`config.mk`:
```
export PLATFORM = ihp-sg13g2
export DESIGN_NAME = sap_bus_arbiter
export DESIGN_NICKNAME = d
export VERILOG_FILES = /design/src/rtl/sap_bus_arbiter.sv
export SDC_FILE = /design/constraint.sdc
export NUM_CORES = 1
export LEC_CHECK = 0
export ABC_AREA = 1
export BUFFER_PORTS_ARGS = -buffer_cell sg13g2_buf_4
export CORE_MARGIN = 25
export CORE_UTILIZATION = 45
export CTS_CLUSTER_SIZE = 8
export DETAILED_ROUTE_END_ITERATION = 8
export HOLD_SLACK_MARGIN = 0.03
export PLACE_DENSITY_LB_ADDON = 0.3
export SKIP_LAST_GASP = 1
export SLEW_MARGIN = 10
export SYNTH_ARGS = -nofsm -noshare
export SYNTH_HDL_FRONTEND = slang
export SYNTH_SLANG_ARGS = --single-unit
```
`constraint.sdc`:
```
create_clock -name clk -period 1.2 [get_ports clk]
set_clock_uncertainty 0.05 [all_clocks]
set_input_delay 0.18 -clock clk [delete_from_list [all_inputs] [get_ports clk]]
set_output_delay 0.18 -clock clk [all_outputs]
set_load 0.02 [all_outputs]
```
`src/rtl/sap_bus_arbiter.sv`:
```
// Registered SAP-1 bus arbiter/multiplexer: fixed-priority or round-robin source
// selection, registered bus value and grant, sticky conflict flag with saturating count.
module sap_bus_arbiter #(
  parameter int unsigned WIDTH = 8,
  parameter int unsigned N_SRC = 5,
  parameter int unsigned MODE  = 0,
  parameter int unsigned HOLD  = 1,
  parameter int unsigned CNT_W = 8
) (
  input  logic                   clk,
  input  logic                   rst,
  input  logic [N_SRC-1:0]       en_req,
  input  logic [N_SRC*WIDTH-1:0] bus_in,
  input  logic                   conflict_clr,
  output logic [WIDTH-1:0]       bus_out,
  output logic                   bus_valid,
  output logic [N_SRC-1:0]       grant,
  output logic                   conflict,
  output logic [CNT_W-1:0]       conflict_cnt
);

  localparam int unsigned      PW      = $clog2(N_SRC);
  localparam logic [PW-1:0]    PtrRst  = PW'(N_SRC - 1);
  localparam logic [CNT_W-1:0] CntMax  = '1;

  logic [WIDTH-1:0] src [N_SRC];

  for (genvar gi = 0; gi < N_SRC; gi++) begin : g_src
    assign src[gi] = bus_in[gi*WIDTH +: WIDTH];
  end

  logic [PW-1:0]    ptr_q, ptr_d;
  logic [PW-1:0]    gnt_idx, cand;
  logic             found, multi;
  logic [WIDTH-1:0] bus_out_q, bus_out_d;
  logic             bus_valid_q, bus_valid_d;
  logic [N_SRC-1:0] grant_q, grant_d;
  logic             conflict_q, conflict_d;
  logic [CNT_W-1:0] cnt_q, cnt_d;

  // Grant selection: lowest index, or first set bit after the last grant (wrapping).
  always_comb begin
    found   = 1'b0;
    gnt_idx = '0;
    cand    = '0;
    if (MODE == 0) begin
      for (int unsigned i = 0; i < N_SRC; i++) begin
        if (!found && en_req[PW'(i)]) begin
          found   = 1'b1;
          gnt_idx = PW'(i);
        end
      end
    end else begin
      for (int unsigned i = 1; i <= N_SRC; i++) begin
        cand = PW'((32'(ptr_q) + i) % N_SRC);
        if (!found && en_req[cand]) begin
          found   = 1'b1;
          gnt_idx = cand;
        end
      end
    end
  end

  assign multi = ($countones(en_req) > 1);

  always_comb begin
    grant_d     = '0;
    bus_valid_d = found;
    bus_out_d   = bus_out_q;
    ptr_d       = ptr_q;
    conflict_d  = conflict_q;
    cnt_d       = cnt_q;
    if (found) begin
      grant_d[gnt_idx] = 1'b1;
      bus_out_d        = src[gnt_idx];
      if (MODE != 0) ptr_d = gnt_idx;
    end else if (HOLD == 0) begin
      bus_out_d = '0;
    end
    // A conflict in the same cycle as a clear wins and restarts the count at one.
    if (multi) begin
      conflict_d = 1'b1;
      if (conflict_clr)         cnt_d = CNT_W'(1);
      else if (cnt_q != CntMax) cnt_d = cnt_q + CNT_W'(1);
    end else if (conflict_clr) begin
      conflict_d = 1'b0;
      cnt_d      = '0;
    end
  end

  always_ff @(posedge clk or posedge rst) begin
    if (rst) begin
      bus_out_q   <= '0;
      bus_valid_q <= 1'b0;
      grant_q     <= '0;
      conflict_q  <= 1'b0;
      cnt_q       <= '0;
      ptr_q       <= PtrRst;
    end else begin
      bus_out_q   <= bus_out_d;
      bus_valid_q <= bus_valid_d;
      grant_q     <= grant_d;
      conflict_q  <= conflict_d;
      cnt_q       <= cnt_d;
      ptr_q       <= ptr_d;
    end
  end

  assign bus_out      = bus_out_q;
  assign bus_valid    = bus_valid_q;
  assign grant        = grant_q;
  assign conflict     = conflict_q;
  assign conflict_cnt = cnt_q;

endmodule

```
==> results.toml, run 1 <==
[run_status]
status = "completed"

[global_routing]
grt_first_pass_wirelength_um = 10600
grt_max_degree = 9
grt_use_total_pct = 6.11
grt-ovfl-total = 0
first_global_vias = 1631
antenna_found_initial = 0

[sta]
maxSlewHeadroom_pct = 90.8
fin_crit_sh_pct = 88.0
setup_tns_ps = 0
min_period_ps = 1060
drv_fanout = 0
setup_viol = 0
max_slew.worst_pin.slew_ps = 231
drv_slew = 0
max_freq_mhz = 947
setup_slack_ps = 143
rsz0062_at_grt = "false"
hold_violations = 0

[power]
power_frac_clock_pct = 17.7
p_int_mw = 1.43
p_sw_share_pct = 19.6
power_mw = 1.78
p_switching_uw = 349
power_frac_seq_pct = 62.4
p_per_area_nw_per_um2 = 471
max-vdd-ir-drop_mv = 3.01
leakagePower_nw = 129
combPwrFrac_pct = 19.9

[floorplan]
taps = 0
initial_core_util_pct = 48.2
coreArea_um2 = 5410
boundaryPins = 71
die_area_um2 = 15900
die_w_um = 126
die_h_um = 126
row_count = 19

[routing]
finalWirelength_um = 6910
detail_route.vias_per_cell = 5.11
wl_metal2_um = 3630
dr_wl_metal4_um = 140
drc = 0
vias = 1466
dr.pass1.iters = 4
wl_metal3_um = 3140
detail-route-antenna-nets = 0
avgRoutedWirePerCell_um = 24.1
first_iter_violations = 97

[place]
post-dp-hpwl_um = 5880
place_inst = 280
place_congestion = 0.559
preCtsSetupSlack_ps = 27.4
port_buffers = 70

[setup_path]
worstPathMaxFanout = 7
critPathRequiredTime_ps = 1220
crit_arrival_ps = 1080
cp-end-kind = "register"
slowest_stage = "dfrbpq_1"
path_delay_family = "simple AND/OR/NAND/NOR gates"
crit_path_frequent_cell = "nand2_2"
start_kind = "register"
worstSetupPathType = "register to register"
worstPathCellList = "nand2_2 > nor2b_2 > nand2_2 > nor2b_2 > nand4_1 > nand2_2 > nand2_1 > nand2_1"
max_stage_delay_ps = 230
cp.buffers_inverters = 0

[yosys]
yosysWarningCount = 1
syn_avg_cell_area_um2 = 13.2
yosysSeqAreaShare_pct = 43.2
synth_area_um2 = 2610
netlist_instances = 198
synth_area_leader_cell = "dfrbpq_1"
yosysTopAreaCellShare_pct = 43.2
synth_area_leaders = "dfrbpq_1 43%, nand2_1 16%, nand3_1 7.6%, inv_1 6.7%, o21ai_1 4.9%"
ys_ff_latch = 23
yosys.cell_types.count = 21
syn_nets = 246

[worst_hold_path]
worstHoldPathType = "input pin to register"

[cells_and_area]
antenna_cells_inserted = 0
mostFrequentLayoutCells = "77 x buf_4, 57 x nand2_1, 33 x inv_1"
final_common_cell = "buf_4"
fillCellCount = 285
final_cells = 287
area_growth_pct = 45.0
nets = 336
layout-drive-gt1-share_pct = 33.1
fin_util_pct = 69.9

[flow_run]
cap_violations = 0

[clocking]
cts_sinks = 23
cts_buffer_depth = 2
numCtsBuffers = 5
htreeDepth = 2
clock_latency_ps = 190
clkSlewWorstSetupHoldPaths_ps = 40
cts_tree = "built"
cts_root_buf = "buf_4"
cts_setup_buffers = 0
[worst paths after layout]
kind | endpoint | from | slack, ps | cells past startpoint
setup / recovery | conflict_cnt[0] | conflict_cnt[0] | 140 | 8
hold / removal | grant[2] | en_req[2] | 140 | 3
setup reg to reg | conflict_cnt[0] | conflict_cnt[0] | 140 | 8
hold reg to reg | bus_out[4] | bus_out[4] | 250 | 2
max in group asynchronous | conflict_cnt[5] | rst | 520 | 3
min in group asynchronous | conflict_cnt[2] | rst | 280 | 2
[flip-flops by register name (all words and copies together), names as in the netlist]
register / count
bus_out: 8
conflict_cnt: 8
grant: 5
bus_valid: 1
conflict: 1
[per-layer routing]
metal	vias to the layer above	part of all wire, %	track usage (%)
Metal4	0	2.0	0.146
Metal3	26	45	10.0
Metal5	-	0	0
Metal1	817	-	-
Metal2	623	52	14.9
[timing repair]
action,CTS,global route
setup endpoints to repair,0,6
hold endpoints to repair,0,1
hold buffers,0,1
gates resized for setup,0,1
[metrics by stage]
stage | hold WS (ps) | instance area, µm²
6_report | 144 | 3780
3_5_place_dp | 241 | 3690
2_1_floorplan | 162 | 2610
3_3_place_gp | 238 | 3690
5_1_grt | 135 | 3780
4_1_cts | 36.6 | 3760
[layout make-up]
type	instances	area (µm²)	area share, %
Clock inverter	1	5.44	0.144
Sequential cell	23	1130	29.8
Multi-Input combinational cell	136	1220	32.2
Timing Repair Buffer	88	1170	31.0
Inverter	34	189	4.99
Clock buffer	5	72.6	1.92
[power groups by stage]
stage | clock (mW) | combinational (mW) | sequential (mW)
floorplan | 0 | 0.132 | 1.15
global placement | 0 | 0.349 | 1.12
detailed placement | 0 | 0.354 | 1.12
CTS | 0.325 | 0.356 | 1.11
global route | 0.363 | 0.392 | 1.11
finish | 0.316 | 0.354 | 1.11
[synth_stat cells]
cell type	n
a21oi_1	3
a22oi_1	6
nor2b_1	1
a21o_1	4
buf_4	4
nor2_2	4
nand2b_2	2
nand2_1	58
nand4_1	1
nand2_2	5
xnor2_1	3
nor2_1	2
o21ai_1	14
dfrbpq_1	23
inv_1	32
inv_2	2
buf_8	1
nand3_1	22
xor2_1	2
nand2b_1	7
nor2b_2	2
[kinds of logic after synthesis]
kind of cell	after synthesis	share of synthesized area, %
AND/OR/NAND/NOR	104	33.4
buffers and inverters	39	10.4
AO/OA/AOI/OAI	27	10.3
flip-flops	23	43.2
XOR/XNOR	5	2.78
[worst reg2reg max path, stage delays in order, from the launching register on]
cell      delay (ps)
dfrbpq_1         230
nand2_2           90
nor2b_2           90
nand2_2           80
nor2b_2           80
nand4_1          120
nand2_2          100
nand2_1           60
nand2_1           40
Note: power is estimated with default switching activity, not from simulation.
==> run 2: changes to the inputs <==
--- a/config.mk
+++ b/config.mk
@@ -5,7 +5,6 @@
 export SDC_FILE = /design/constraint.sdc
 export NUM_CORES = 1
 export LEC_CHECK = 0
-export ABC_AREA = 1
 export BUFFER_PORTS_ARGS = -buffer_cell sg13g2_buf_4
 export CORE_MARGIN = 25
 export CORE_UTILIZATION = 45
==> run 2 against run 1 <==
Core utilization down 2.4 points; global-route usage down 0.38 points; critical path depth down 4; register-to-register slack worse by 40 ps; design area down 6.5%; sequential share of layout area up 2.1 points; worst hold slack worse by 47 ps; maximum frequency down 3.9%; critical path type unchanged; largest cell class is now non-clock buffers.
==> results.toml, run 2 <==
[place]
place_inst = 221
post-dp-hpwl_um = 5530
place_congestion = 0.591
preCtsSetupSlack_ps = 67.8
port_buffers = 70

[clocking]
cts_setup_buffers = 0
clock_latency_ps = 180
cts_root_buf = "buf_4"
cts_sinks = 23
postCtsHoldBufs = 0
cts_tree = "built"
clkSlewWorstSetupHoldPaths_ps = 40
ctsResizeCount = 0
numCtsBuffers = 5
htreeDepth = 2
cts_buffer_depth = 2

[floorplan]
initial_core_util_pct = 46.4
taps = 0
die_h_um = 124
boundaryPins = 71
die_area_um2 = 15300
die_w_um = 124
row_count = 19
coreArea_um2 = 5240

[sta]
max_freq_mhz = 910
drv_slew = 0
drv_fanout = 0
maxSlewHeadroom_pct = 91.3
setup_slack_ps = 101
rsz0062_at_grt = "false"
fin_crit_sh_pct = 91.6
setup_viol = 0
setup_tns_ps = 0
max_slew.worst_pin.slew_ps = 219
min_period_ps = 1100
hold_violations = 0

[yosys]
syn_nets = 192
synth_ff_type = "dfrbpq_1"
ys_ff_latch = 23
synth_area_leader_cell = "dfrbpq_1"
yosys.cell_types.count = 27
syn_avg_cell_area_um2 = 16.9
yosysWarningCount = 1
yosysSeqAreaShare_pct = 46.3
yosysTopAreaCellShare_pct = 46.3
netlist_instances = 144
yosys-top-cells-count = "23 x dfrbpq_1, 15 x inv_1, 14 x a221oi_1, 11 x nor3_1, 10 x nor2b_1"
synth_area_um2 = 2430
synth.most_common_cell = "dfrbpq_1"
synth_area_leaders = "dfrbpq_1 46%, a221oi_1 8.4%, mux2_1 6.7%, nor3_1 4.1%, nor2b_1 3.7%"

[global_routing]
grt_max_degree = 9
grt-ovfl-total = 0
grt_first_pass_wirelength_um = 9720
first_global_vias = 1444
grt_use_total_pct = 5.74
antenna_found_initial = 0

[setup_path]
worstPathMaxFanout = 6
critPathRequiredTime_ps = 1220
crit_arrival_ps = 1120
worstSetupPathType = "register to register"
start_kind = "register"
cp-end-kind = "register"

[power]
p_per_area_nw_per_um2 = 489
leakagePower_nw = 135
max-vdd-ir-drop_mv = 3.51

[flow_run]
cap_violations = 0

[cells_and_area]
layout-drive-gt1-share_pct = 37.0
area_growth_pct = 45.5
final_common_cell = "buf_4"
fillCellCount = 255
nets = 276
seqCellArea_um2 = 1130
final_cells = 227
antenna_cells_inserted = 0
mostFrequentLayoutCells = "76 x buf_4, 23 x dfrbpq_1, 16 x inv_1"
multi_input_area_um2 = 1110

[routing]
dr.pass1.iters = 4
drc = 0
first_iter_violations = 88
avgRoutedWirePerCell_um = 28.1
finalWirelength_um = 6370
detail-route-antenna-nets = 0
vias = 1335
detail_route.vias_per_cell = 5.88

[run_status]
status = "completed"

[worst_hold_path]
worstHoldPathType = "input pin to register"
## run 2: layout make-up
cell class / instances / share of cell area [%]
Clock inverter: 1 / 0.154
Inverter: 15 / 2.31
Timing Repair Buffer: 86 / 32.2
Multi-Input combinational cell: 97 / 31.4
Clock buffer: 5 / 2.05
Sequential cell: 23 / 31.8
## run 2: final timing paths
kind                            depth (start not counted)         endpoint  slack [ps]       startpoint
worst min-delay path                                    2         grant[2]         100        en_req[1]
worst max register to register                          4  conflict_cnt[6]         100  conflict_cnt[0]
worst max-delay path                                    4  conflict_cnt[6]         100  conflict_cnt[0]
worst min register to register                          2         conflict         260         conflict
min in group asynchronous                               2         conflict         230              rst
max in group asynchronous                               3         grant[2]         580              rst
## run 2: cells by family (layout without fill, tap and decap cells)
logic type / count (synthesis) / in the layout / share of synthesized area (%)
multiplexers: 9 / 9 / 6.72
AND/OR/NAND/NOR: 60 / 60 / 24.8
AO/OA/AOI/OAI: 28 / 28 / 14.2
buffers and inverters: 24 / 107 / 7.91
flip-flops: 23 / 23 / 46.3
## run 2: through the flow
step	hold WS [ps]	util [%]	power (mW)	area [µm²]
after floorplan	162	-	1.25	2430
after global placement	251	66.0	1.42	3460
after detailed placement	247	66.0	1.43	3460
after CTS	95.4	67.5	1.74	3540
after global routing	93.4	67.5	1.79	3540
final	96.5	67.5	1.73	3540
## run 2: power breakdown
| part | total, mW | internal [mW] | switching, mW |
|---|---|---|---|
| Combinational | 0.318 | 0.187 | 0.131 |
| Clock | 0.312 | 0.156 | 0.156 |
| Sequential | 1.10 | 1.07 | 0.0249 |
| Total | 1.73 | 1.42 | 0.312 |
## run 2: layer usage
metal	routed length [µm]	global-route usage, %
Metal2	3280	13.1
Metal3	2910	9.83
Metal4	181	0.417
Metal5	0	0
## run 2: worst max-delay path, cell delays in order, from the launching register on
cell      delay [ps]
dfrbpq_1         240
nand3_1          210
nor2_2           140
nand4_1          180
mux2_1           170
